**src/rtl/fpu_pkg.sv**
```systemverilog
`default_nettype none
// +--------------------------------------------------------------------+
// | Package : fpu_pkg                                                  |
// | Shared FPU result types: half-precision word and exception flags.  |
// | Revision: 1.0                                                      |
// +--------------------------------------------------------------------+
package fpu_pkg;

  localparam int FP16_W = 16;

  typedef logic [FP16_W-1:0] fp16_t;

  typedef struct packed {
    logic overflow;
    logic underflow;
    logic inexact;
  } fpu_flags_t;

  // Tag is appended by users because its width is a per-instance parameter
  typedef struct packed {
    fp16_t      result;
    fpu_flags_t flags;
  } fpu_result_t;

endpackage : fpu_pkg
`default_nettype wire

```
**src/rtl/fpu_result_ram.sv**
```systemverilog
`default_nettype none
// +--------------------------------------------------------------------+
// | Module  : fpu_result_ram                                           |
// | Result storage: one synchronous write port, one async read port.   |
// | Revision: 1.0                                                      |
// +--------------------------------------------------------------------+
module fpu_result_ram #(
  parameter int DEPTH = 16,
  parameter int WIDTH = 27
) (
  input  logic                     clk,
  input  logic                     i_wr_en,
  input  logic [$clog2(DEPTH)-1:0] i_wr_addr,
  input  logic [WIDTH-1:0]         i_wr_data,
  input  logic [$clog2(DEPTH)-1:0] i_rd_addr,
  output logic [WIDTH-1:0]         o_rd_data
);

  logic [WIDTH-1:0] r_mem [DEPTH];

  // Storage is never reset; validity is tracked by the owner's level count
  always_ff @(posedge clk) begin
    if (i_wr_en) begin
      r_mem[i_wr_addr] <= i_wr_data;
    end
  end

  assign o_rd_data = r_mem[i_rd_addr];

endmodule : fpu_result_ram
`default_nettype wire

```
**src/rtl/fpu_result_buffer.sv**
```systemverilog
`default_nettype none
// +--------------------------------------------------------------------+
// | Module  : fpu_result_buffer                                        |
// | FWFT FIFO for FPU results with drop-on-full counting and sticky    |
// | exception flags.                                                   |
// | Revision: 1.0                                                      |
// +--------------------------------------------------------------------+
module fpu_result_buffer
  import fpu_pkg::*;
#(
  parameter int DEPTH = 16,
  parameter int TAG_W = 8,
  parameter int CNT_W = 8
) (
  input  logic                       clk,
  input  logic                       reset,
  input  logic                       in_valid,
  input  logic [FP16_W-1:0]          in_result,
  input  logic [2:0]                 in_flags,
  input  logic [TAG_W-1:0]           in_tag,
  output logic                       out_valid,
  input  logic                       out_ready,
  output logic [FP16_W-1:0]          out_result,
  output logic [2:0]                 out_flags,
  output logic [TAG_W-1:0]           out_tag,
  output logic [$clog2(DEPTH):0]     level,
  output logic                       full,
  output logic [2:0]                 sticky_flags,
  input  logic                       clr_sticky,
  output logic [CNT_W-1:0]           drop_cnt
);

  localparam int PTR_W   = $clog2(DEPTH);
  localparam int LVL_W   = PTR_W + 1;
  localparam int ENTRY_W = $bits(fpu_result_t) + TAG_W;

  localparam logic [LVL_W-1:0] c_FULL_LEVEL = LVL_W'(DEPTH);

  logic [PTR_W-1:0] r_wr_ptr;
  logic [PTR_W-1:0] r_rd_ptr;
  logic [LVL_W-1:0] r_level;
  logic [2:0]       r_sticky;
  logic [CNT_W-1:0] r_drop_cnt;

  logic             w_full;
  logic             w_not_empty;
  logic             w_push;
  logic             w_pop;
  logic             w_drop;

  fpu_result_t      w_wr_entry;
  fpu_result_t      w_head;
  logic [TAG_W-1:0] w_head_tag;
  logic [ENTRY_W-1:0] w_rd_data;

  // Level register alone decides empty/full; pointers only address storage
  assign w_full      = (r_level == c_FULL_LEVEL);
  assign w_not_empty = (r_level != '0);
  assign w_pop       = w_not_empty && out_ready;
  assign w_push      = in_valid && (!w_full || w_pop);
  assign w_drop      = in_valid && w_full && !w_pop;

  assign w_wr_entry.result = in_result;
  assign w_wr_entry.flags  = in_flags;

  fpu_result_ram #(
    .DEPTH (DEPTH),
    .WIDTH (ENTRY_W)
  ) u_ram (
    .clk       (clk),
    .i_wr_en   (w_push),
    .i_wr_addr (r_wr_ptr),
    .i_wr_data ({w_wr_entry, in_tag}),
    .i_rd_addr (r_rd_ptr),
    .o_rd_data (w_rd_data)
  );

  assign {w_head, w_head_tag} = w_rd_data;

  // Pointers and occupancy; pointer increments wrap naturally at DEPTH
  always_ff @(posedge clk) begin
    if (!reset) begin
      r_wr_ptr <= '0;
      r_rd_ptr <= '0;
      r_level  <= '0;
    end else begin
      if (w_push) r_wr_ptr <= r_wr_ptr + 1'b1;
      if (w_pop)  r_rd_ptr <= r_rd_ptr + 1'b1;
      case ({w_push, w_pop})
        2'b10:   r_level <= r_level + 1'b1;
        2'b01:   r_level <= r_level - 1'b1;
        default: r_level <= r_level;
      endcase
    end
  end

  // Saturating count of results lost because the buffer was full
  always_ff @(posedge clk) begin
    if (!reset) begin
      r_drop_cnt <= '0;
    end else if (w_drop && (r_drop_cnt != '1)) begin
      r_drop_cnt <= r_drop_cnt + 1'b1;
    end
  end

  // Sticky flags see every valid result, dropped or not; new flags beat clear
  always_ff @(posedge clk) begin
    if (!reset) begin
      r_sticky <= '0;
    end else begin
      r_sticky <= (clr_sticky ? 3'b000 : r_sticky) | (in_valid ? in_flags : 3'b000);
    end
  end

  // Head data is zeroed while empty so idle outputs are deterministic
  always_comb begin
    out_valid  = w_not_empty;
    out_result = '0;
    out_flags  = '0;
    out_tag    = '0;
    if (w_not_empty) begin
      out_result = w_head.result;
      out_flags  = w_head.flags;
      out_tag    = w_head_tag;
    end
  end

  assign level        = r_level;
  assign full         = w_full;
  assign sticky_flags = r_sticky;
  assign drop_cnt     = r_drop_cnt;

endmodule : fpu_result_buffer
`default_nettype wire

```
**config.mk**
```make
export PLATFORM = asap7
export DESIGN_NAME = fpu_result_buffer
export DESIGN_NICKNAME = d
export VERILOG_FILES = /design/src/rtl/fpu_pkg.sv /design/src/rtl/fpu_result_ram.sv /design/src/rtl/fpu_result_buffer.sv
export SDC_FILE = /design/constraint.sdc
export NUM_CORES = 1
export LEC_CHECK = 0
export ABC_AREA = 0
export ABC_CLOCK_PERIOD_IN_PS = 650
export BUFFER_PORTS_ARGS = -buffer_cell BUFx3_ASAP7_75t_R
export CORE_MARGIN = 1
export CORE_UTILIZATION = 50
export CORNER = TC
export DETAILED_ROUTE_END_ITERATION = 10
export PLACE_DENSITY = 0.76
export SLEW_MARGIN = 40
export SYNTH_ARGS = -nofsm -noshare
export SYNTH_HDL_FRONTEND = slang
export SYNTH_SLANG_ARGS = --single-unit
```
**constraint.sdc**
```tcl
# times in ps, capacitances in fF
create_clock -name clk -period 650 [get_ports clk]
set_input_delay 195 -clock clk [delete_from_list [all_inputs] [get_ports clk]]
set_output_delay 195 -clock clk [all_outputs]
set_load 1 [all_outputs]
```
==> results.json, run 1 <==
{
  "cts_root_buf": "BUFx8",
  "reg2reg_to": "u_ram.r_mem[14][23]",
  "place_hpwl_microns": 4790,
  "min_period_ps": 634,
  "nNetsFinal": 2478,
  "cp.arrival_ps": 439,
  "m4_wirelength_microns": 1230,
  "worst_slack_ps": 15.8,
  "seq_area_sq_um": 134,
  "fin_skew_ps": 10.6,
  "die_w_microns": 27.8,
  "drc": 0,
  "synth.distinct_cells": 40,
  "io_buffers": 76,
  "setup_viol": 0,
  "path_cells": "BUFx6f, OA211x2, OA33x2, AND3x1, BUFx3",
  "htreeDepth": 1,
  "rows": 95,
  "cp_slowest_cell": "DFFHQNx3",
  "relSlewSlack_pct": 36.9,
  "drive_gt1_share_pct": 36.6,
  "ys_seq_elements": 460,
  "wl_m3_microns": 4120,
  "wirelength_microns": 8360,
  "synthesis.area_sq_um": 334,
  "timing.rr.start": "r_wr_ptr[3]",
  "cap_violations": 0,
  "hold_path.class": "register to register",
  "synth_nets": 2603,
  "cp-end-kind": "output port",
  "yosysWarnings": 1,
  "status": "finished clean",
  "synthCells": 2569,
  "drv_slew": 0,
  "highest_layer": "M6",
  "finalHoldViolCount": 0,
  "n_antenna_cell": 0,
  "min_to": "drop_cnt[7]",
  "p_total_mw": 2.74,
  "grt_pass1_wl_microns": 12300,
  "cts_setup_buffers": 0,
  "max_stage_delay_ps": 124,
  "first_iter_violations": 726,
  "finalCritPeriodShare_pct": 97.6,
  "yosys.area.top_type_share_pct": 40.2,
  "r2r_cells": 5,
  "start_util_pct": 50.5,
  "coreArea_sq_um": 661,
  "crit_buf_inv": 2,
  "dp_slack_ps": 83.8,
  "leakage_nw": 296,
  "worst-path-max-fanout": 45,
  "cp_top_family": "flip-flops",
  "pin_count": 77,
  "vdd_drop_max_uv": 3300,
  "setup_tns_ps": 0,
  "clock_sinks": 460,
  "multi_input_area_sq_um": 162,
  "post_cts_resized": 0,
  "fmax_mhz": 1580,
  "crit_required_ps": 455,
  "track_usage_pct": 12.6,
  "grt_pass1_vias": 21400,
  "ys_seq_area_share_pct": 40.2,
  "wl_per_cell_microns": 3.10,
  "die_h_microns": 27.8,
  "critPathKind": "register to output port",
  "vias": 24800,
  "critical_path_depth": 5,
  "crit_path_start_kind": "register",
  "first_pass_iters": 6,
  "r2r_setup_slack_ps": 113,
  "insertion_delay_ps": 97,
  "fillers": 3130,
  "drt-m2-wl_microns": 2790,
  "grt_max_degree": 109,
  "power_density_nw_per_um2": 8060,
  "synth_top_cell_by_area": "DFFHQNx1",
  "die_area_sq_um": 774,
  "hold_depth": 1,
  "postCtsHoldBufs": 0,
  "worst_pin_slew_ps": 202,
  "avgSynthCellArea_sq_um": 0.130,
  "grt-ovfl-total": 0,
  "numCtsBuffers": 24,
  "clk_pin_slew_ps": 18,
  "synth.area.top_cells": "DFFHQNx1 40%, OA21x2 12%, OAI21x1 8.7%, OA211x2 7.8%, NAND2x1 6.0%",
  "antenna_left": 0,
  "area_growth_syn_to_layout_pct": 2.03,
  "cts_tree": "done",
  "cts_buffer_depth": 3,
  "gp_congestion": 0.580,
  "grt_setup_unrepaired": "false",
  "min-delay-start": "drop_cnt[7]",
  "routed_via_density": 9.20
}
-- per-layer routing --
metal | global-route usage [%] | vias up
M1 | - | 8822
M2 | 30.0 | 13600
M3 | 26.2 | 2183
M4 | 2.76 | 215
M5 | 2.10 | 4
M6 | 0 | 0
M7 | 0 | -
-- worst max-delay path by stage --
stage | slack, ps | to
4_1_cts | 18 | out_tag[3]
5_1_grt | 8 | out_tag[3]
2_1_floorplan | 134 | level[3]
3_5_place_dp | 84 | level[3]
6_report | 16 | out_tag[7]
3_3_place_gp | 90 | level[3]
-- logic make-up (layout without fill, tap and decap cells) --
| kind of cell | Yosys count | after routing | synth area share (%) |
|---|---|---|---|
| XOR/XNOR | 2 | 2 | 0.0962 |
| flip-flops | 460 | 460 | 40.2 |
| adder cells (fa/ha/maj) | 2 | 2 | 0.122 |
| AND/OR/NAND/NOR | 528 | 528 | 15.4 |
| AO/OA/AOI/OAI | 983 | 983 | 33.0 |
| buffers and inverters | 594 | 486 | 11.1 |
-- cell type report --
type | instances | share of cell area (%)
multi-input combinational | 1515 | 47.7
clock buffer | 36 | 2.64
clock inverter | 7 | 0.171
inverter | 301 | 3.90
timing repair buffer | 142 | 4.13
tap | 238 | 2.04
sequential | 460 | 39.4
-- synth_stat cells (all sizes together) --
| cell | number |
|---|---|
| OR3 | 14 |
| NOR3 | 5 |
| AND2 | 12 |
| OA211 | 223 |
| OR5 | 58 |
| NAND2 | 230 |
| AND4 | 36 |
| OR2 | 15 |
| AOI21 | 2 |
| OA33 | 54 |
| OA31 | 2 |
| AOI221 | 1 |
| XOR2 | 2 |
| AO22 | 3 |
| AND5 | 30 |
| AO31 | 5 |
| OR4 | 86 |
| NOR2 | 3 |
| NAND3 | 1 |
| INV | 301 |
| OA21 | 382 |
| FA | 2 |
| DFFHQN | 460 |
| AO21 | 60 |
| AOI211 | 3 |
| BUF | 293 |
| AND3 | 38 |
| OAI21 | 248 |
-- registers in the layout, indices dropped and copies added (netlist names), named ones only --
name	flops
sticky_flags	3
u_ram.r_mem	432
r_wr_ptr	4
r_rd_ptr	4
drop_cnt	8
level	5
-- through the flow --
step / util, % / hold WS (ps) / instance area (sq um) / instances
after global routing: 51.5 / 58.5 / 340 / 2699
after detailed placement: 49.9 / 57.5 / 330 / 2652
after floorplan: - / 54.7 / 334 / 2569
final: 51.5 / 57.0 / 340 / 2699
after CTS: 51.4 / 57.0 / 340 / 2695
after global placement: 49.8 / 56.3 / 329 / 2646
-- power by group --
| group | switching [mW] | total [mW] | internal (mW) | leakage (nW) |
|---|---|---|---|---|
| Clock | 0.291 | 0.582 | 0.290 | 14.4 |
| Sequential | 0.0998 | 1.17 | 1.07 | 104 |
| Combinational | 0.467 | 0.994 | 0.527 | 178 |
| Total | 0.858 | 2.74 | 1.89 | 296 |
-- cells in the final DEF (no fill, tap or decap), types with 7 or more instances in the layout --
cell,instances
OR5x1,58
NAND2x1,230
OR2x2,15
AND5x1,29
AO21x1,55
INVx3,7
OA21x2,382
OA33x2,54
BUFx3,116
OR3x1,14
BUFx16f,23
INVx1,296
OA211x2,223
AND2x2,12
BUFx4f,11
BUFx6f,17
AND4x1,35
AND3x1,37
OAI21x1,248
OR4x1,84
DFFHQNx1,457
Power figures use the tool's default switching activity.
==> run 2, diff against run 1 <==
--- a/config.mk
+++ b/config.mk
@@ -6,13 +6,14 @@
 export NUM_CORES = 1
 export LEC_CHECK = 0
 export ABC_AREA = 0
-export ABC_CLOCK_PERIOD_IN_PS = 650
+export ABC_CLOCK_PERIOD_IN_PS = 520
 export BUFFER_PORTS_ARGS = -buffer_cell BUFx3_ASAP7_75t_R
 export CORE_MARGIN = 1
 export CORE_UTILIZATION = 50
 export CORNER = TC
 export DETAILED_ROUTE_END_ITERATION = 10
-export PLACE_DENSITY = 0.76
+export GPL_ROUTABILITY_DRIVEN = 0
+export PLACE_DENSITY = 0.78
 export SLEW_MARGIN = 40
 export SYNTH_ARGS = -nofsm -noshare
 export SYNTH_HDL_FRONTEND = slang
==> constraint.sdc (replaced) <==
# times in ps, capacitances in fF
create_clock -name clk -period 520 [get_ports clk]
set_input_delay 156 -clock clk [delete_from_list [all_inputs] [get_ports clk]]
set_output_delay 156 -clock clk [all_outputs]
set_load 1 [all_outputs]
==> run 2 against run 1 <==
Against the previous run: the flow now finishes with violations (negative setup slack); global-route usage rose by 0.49 points; critical path depth rose by 3; via count up 2.1%; register-to-register slack got worse by 34 ps; sequential share of layout area down 1.2 points; first-iteration DRC count down 0.28%; sequential cell count is the same; final cell count is 1.5% higher; worst setup slack worse by 40 ps; total power grew 32%; routed wire length increased by 5.9%.
==> results.json, run 2 (same netlist as run 1, synthesis figures left out) <==
{
  "status": "finished with violations",
  "violations": "negative setup slack",
  "drive_gt1_share_pct": 37.8,
  "highest_layer": "M7",
  "wl_m3_microns": 4330,
  "antenna_left": 0,
  "hold_depth": 1,
  "grt_pass1_wl_microns": 12700,
  "fmax_mhz": 1840,
  "leakage_nw": 327,
  "final_cell_mix": "456 x DFFHQNx1, 382 x OA21x2, 295 x INVx1, 248 x OAI21x1, 227 x NAND2x1",
  "grt_max_degree": 79,
  "largest_reg_flops": 432,
  "worst_pin_slew_ps": 224,
  "r2r_cells": 10,
  "cap_violations": 0,
  "place_hpwl_microns": 4960,
  "rows": 95,
  "cp.arrival_ps": 388,
  "drc": 0,
  "placed_cell_area_sq_um": 331,
  "cts_tree": "done",
  "dp_slack_ps": 30.0,
  "clk_pin_slew_ps": 20,
  "n_antenna_cell": 0,
  "setup_tns_ps": -425,
  "wirelength_microns": 8860,
  "htreeDepth": 1,
  "relSlewSlack_pct": 30.0,
  "pin_count": 77,
  "cts_root_buf": "BUFx8",
  "crit_required_ps": 364,
  "insertion_delay_ps": 97,
  "start_util_pct": 50.5,
  "vias": 25400,
  "final_area_sq_um": 351,
  "fin_skew_ps": 9.88,
  "hold_path.class": "register to register",
  "die_w_microns": 27.8,
  "coreArea_sq_um": 661,
  "min_period_ps": 544,
  "vdd_drop_max_uv": 3780,
  "area_growth_syn_to_layout_pct": 5.36,
  "grt_pass1_vias": 21900,
  "setup_viol": 27,
  "m4_wirelength_microns": 1490,
  "die_area_sq_um": 774,
  "die_h_microns": 27.8,
  "wl_per_cell_microns": 3.23,
  "track_usage_pct": 13.1,
  "critPathKind": "register to output port",
  "cp-end-kind": "output port",
  "grt-ovfl-total": 0,
  "grt_setup_unrepaired": "true",
  "first_iter_violations": 724,
  "worst_slack_ps": -24.2,
  "power_density_nw_per_um2": 10300,
  "drv_slew": 0,
  "drt-m2-wl_microns": 2850,
  "top_register": "u_ram.r_mem",
  "routed_via_density": 9.25,
  "first_pass_iters": 4,
  "cts_buffer_depth": 3,
  "dpl.cell_count": 2663,
  "final_common_cell": "DFFHQNx1",
  "fin_cells": 2740,
  "final_util_pct": 53.2,
  "io_buffers": 76,
  "numCtsBuffers": 24,
  "nNetsFinal": 2518,
  "finalHoldViolCount": 0,
  "worst-path-max-fanout": 7,
  "crit_path_start_kind": "register",
  "finalCritPeriodShare_pct": 105,
  "clock_sinks": 460
}
[run 2: changes by cell type in the layout (fill, tap and decap cells not counted), moves of 3 or more]
cell,change
BUFx12f,+23
NAND2x2,+3
BUFx6f,+8
BUFx24,+4
BUFx16f,+4
BUFx3,+4
BUFx4f,-7
BUFx10,+4
NAND2x1,-3
[run 2: critical path: stages (launching register included)]
cell,delay (ps)
DFFHQNx3,75
BUFx12f,27
BUFx12f,24
BUFx12f,21
NAND2x1,9
OA211x2,36
OA33x2,42
AND3x4,31
BUFx6f,17
[run 2: power by group]
group | switching (mW) | internal [mW]
sequential | 0.122 | 1.33
combinational | 0.625 | 0.736
clock | 0.376 | 0.416
[run 2: layout make-up]
| type | count | area, sq um |
|---|---|---|
| clock buffer | 35 | 10.0 |
| clock inverter | 9 | 0.758 |
| fill | 3077 | 309 |
| inverter | 301 | 13.3 |
| multi-input combinational | 1515 | 163 |
| sequential | 460 | 134 |
| tap | 238 | 6.94 |
| timing repair buffer | 182 | 23.6 |
[run 2: per-layer routing]
metal,up-vias,global-route usage [%]
M4,162,2.88
M3,2507,27.2
M1,8902,-
M7,-,0
M5,4,1.77
M2,13800,31.5
M6,2,0
[run 2: final timing paths]
check	start	end	slack (ps)
hold / removal	drop_cnt[7]	drop_cnt[7]	57
setup / recovery	register	out_result[5]	-24
setup reg to reg	level[2]	level[3]	79
hold reg to reg	drop_cnt[7]	drop_cnt[7]	57
[run 2: repair_timing]
action,in CTS,in global routing
pin swaps,19,18
setup buffers,3,1
setup endpoints to repair,28,27
hold buffers,0,0
cloned,9,19
gates resized for setup,63,55
[run 2: metrics by stage]
step	hold WS, ps	power [mW]
5_1_grt	60.8	3.69
3_5_place_dp	57.6	2.73
3_3_place_gp	56.6	2.72
4_1_cts	57.2	3.54
6_report	56.7	3.61
2_1_floorplan	54.7	2.51
==> run 3, diff against run 2 <==
--- a/config.mk
+++ b/config.mk
@@ -5,7 +5,7 @@
 export SDC_FILE = /design/constraint.sdc
 export NUM_CORES = 1
 export LEC_CHECK = 0
-export ABC_AREA = 0
+export ABC_AREA = 1
 export ABC_CLOCK_PERIOD_IN_PS = 520
 export BUFFER_PORTS_ARGS = -buffer_cell BUFx3_ASAP7_75t_R
 export CORE_MARGIN = 1
==> run 3 against run 2 <==
Against the previous run: the flow still finishes with violations (negative setup slack); routed wire length is 16% lower; sequential power is 5% lower; cell area is 1.3% lower; clock skew shrank 0.98 ps; clock power shrank 1%; hold slack better by 5.9 ps; count of clock-buffer cells in the layout up 8; maximum frequency rose by 3.3%; sequential share of layout area increased by 0.53 points.
==> results.json, run 3 <==
{
  "cts_tree": "done",
  "cp_slowest_cell": "DFFHQNx3",
  "drc": 0,
  "setup_viol": 16,
  "coreArea_sq_um": 636,
  "grt_pass1_vias": 20100,
  "synthArstFlopShare_pct": 0,
  "drive_gt1_share_pct": 20.4,
  "synth_comb_area_leader": "compound AO/OA/AOI/OAI gates",
  "vias": 22400,
  "synth.most_common_cell": "AO21x1",
  "grt_pass1_wl_microns": 11000,
  "yosys.area_share.simple_pct": 11.8,
  "cp.arrival_ps": 371,
  "relSlewSlack_pct": 42.6,
  "fin_skew_ps": 8.90,
  "min_period_ps": 527,
  "htreeDepth": 1,
  "wirelength_microns": 7460,
  "place_hpwl_microns": 4310,
  "rows": 93,
  "crit_required_ps": 364,
  "first_iter_violations": 349,
  "synth_compound_area_share_pct": 37.5,
  "die_h_microns": 27.4,
  "n_antenna_cell": 0,
  "grt_max_degree": 109,
  "clock_sinks": 460,
  "synth.distinct_cells": 30,
  "final_common_cell": "AO21x1",
  "m3_usage_pct": 24.2,
  "final_area_sq_um": 347,
  "synthCells": 2460,
  "busiest_layer": "M2",
  "top_register": "u_ram.r_mem",
  "routed_via_density": 8.24,
  "nNetsFinal": 2499,
  "track_usage_pct": 11.3,
  "synth_nets": 2494,
  "max_stage_delay_ps": 76,
  "cts_root_buf": "BUFx8",
  "min_to": "u_ram.r_mem[3][23]",
  "synthAdderAreaFrac_pct": 0.127,
  "insertion_delay_ps": 96,
  "yosysWarnings": 1,
  "yosys.area.top_type_share_pct": 41.6,
  "pin_count": 77,
  "drv_slew": 0,
  "avgSynthCellArea_sq_um": 0.131,
  "final_cell_mix": "552 x AO21x1, 455 x DFFHQNx1, 273 x OAI21x1, 236 x NAND2x1, 221 x OA21x2",
  "cp_top_family": "compound AO/OA/AOI/OAI gates",
  "start_util_pct": 50.7,
  "grt-ovfl-total": 0,
  "status": "finished with violations",
  "io_buffers": 76,
  "first_pass_iters": 4,
  "hold_depth": 2,
  "largest_reg_flops": 432,
  "area_growth_syn_to_layout_pct": 7.44,
  "critPathKind": "register to output port",
  "antenna_left": 0,
  "synthXorXnorAreaFrac_pct": 0.398,
  "violations": "negative setup slack",
  "synthesis.area_sq_um": 323,
  "reg2reg_to": "level[3]",
  "power_density_nw_per_um2": 10900,
  "finalHoldViolCount": 0,
  "synth_top_cell_by_area": "DFFHQNx1",
  "worst_slack_ps": -7.10,
  "use_m4_pct": 1.83,
  "fin_cells": 2716,
  "dp_slack_ps": 64.5,
  "worst-path-max-fanout": 23,
  "numCtsBuffers": 25,
  "path_cells": "BUFx12f, BUFx12f, AO21x1, AO21x1, AOI21x1, OAI21x1, AOI21x1, BUFx3",
  "grt_setup_unrepaired": "true",
  "leakage_nw": 348,
  "fmax_mhz": 1900,
  "finalCritPeriodShare_pct": 101,
  "die_w_microns": 27.4,
  "r2r_setup_slack_ps": 150,
  "dpl.cell_count": 2627,
  "cp-end-kind": "output port",
  "min-delay-start": "u_ram.r_mem[3][23]",
  "timing.rr.start": "level[3]",
  "ys_seq_elements": 460,
  "synth_ff_type": "DFFHQNx1",
  "r2r_cells": 13,
  "crit_path_start_kind": "register",
  "vdd_drop_max_uv": 4050,
  "placed_cell_area_sq_um": 325,
  "cap_violations": 0,
  "wl_per_cell_microns": 2.75,
  "worst_pin_slew_ps": 184,
  "die_area_sq_um": 751,
  "clk_pin_slew_ps": 17,
  "synth_common_cells": "552 x AO21x1, 460 x DFFHQNx1, 273 x OAI21x1",
  "cts_buffer_depth": 3,
  "crit_buf_inv": 3,
  "hold_path.class": "register to register",
  "ys_seq_area_share_pct": 41.6,
  "synth.area.top_cells": "DFFHQNx1 42%, AO21x1 15%, OAI21x1 9.9%, OA21x2 7.0%, NAND2x1 6.4%",
  "groute.layer.m2.usage_pct": 27.0
}
run 3: changes by cell type after synthesis, sizes merged, moves of 78 or more:
cell / previous run / this run
OA21: 382 / 221
INV: 301 / 168
AOI21: 2 / 153
BUF: 293 / 215
AO21: 60 / 552
OA211: 223 / 0
NOR2: 3 / 127
OR4: 86 / 1
run 3: how the worst max path moves through the flow:
stage / endpoint / slack, ps / depth (start not counted)
2_1_floorplan: level[3] / 87 / 11
3_3_place_gp: out_tag[6] / 66 / 8
3_5_place_dp: out_result[5] / 64 / 8
4_1_cts: out_result[5] / -3 / 7
5_1_grt: out_result[3] / -19 / 9
6_report: out_flags[2] / -7 / 8
run 3: final cells by class:
type                       count  area, sq um
fill                        3016          289
multi-input combinational   1617          161
sequential                   460          134
timing repair buffer         185         25.7
clock buffer                  43         10.5
inverter                     168         7.60
tap                          233         6.79
timing repair inverter         8        0.977
clock inverter                 2        0.175
run 3: where the power goes:
group | total (mW) | internal, mW | switching, mW
combinational | 1.61 | 0.773 | 0.833
clock | 0.781 | 0.420 | 0.361
sequential | 1.39 | 1.31 | 0.0857
total | 3.78 | 2.50 | 1.28
run 3: logic make-up after synthesis:
logic type / count (synthesis)
DFF: 460
buffers and inverters: 383
and+or+nand+nor: 405
adders and majority gates: 2
xor gates and xnor gates: 8
AOI/OAI and AO/OA: 1202
run 3: what timing repair did:
action | CTS | global route
pin swaps | 5 | 36
setup buffers | 7 | 6
cloned | 11 | 16
resized for setup | 73 | 59
setup endpoints to repair | 28 | 27
hold buffers | 0 | 0
run 3: per-stage QoR:
step / utilization (%) / setup TNS, ps / power, mW / hold WS [ps]
6_report: 54.5 / -57.6 / 3.78 / 62.6
5_1_grt: 54.5 / -351 / 3.88 / 64.2
4_1_cts: 53.6 / -13.3 / 3.68 / 62.9
3_5_place_dp: 51.1 / 0 / 2.82 / 62.7
3_3_place_gp: 51.0 / 0 / 2.80 / 62.1
2_1_floorplan: - / 0 / 2.59 / 61.1
run 3: layer usage:
metal	wire length, microns	part of all wire (%)
M5	139	1.9
M4	930	12
M3	3750	50
M2	2630	35
M7	0	0
M6	8	0.11
run 3: worst register-to-register path, stage delays in order, from the launching register on:
cell and delay (ps):
DFFHQNx2 76, NAND2x2 28, NOR2x1 24, AOI21x1 20, NAND2x1 21, INVx1 26
FAx1 23, INVx1 28, FAx1 35, INVx1 19, AOI21x1 17, OAI21x1 19
NAND2x1 12, NOR2x1 11
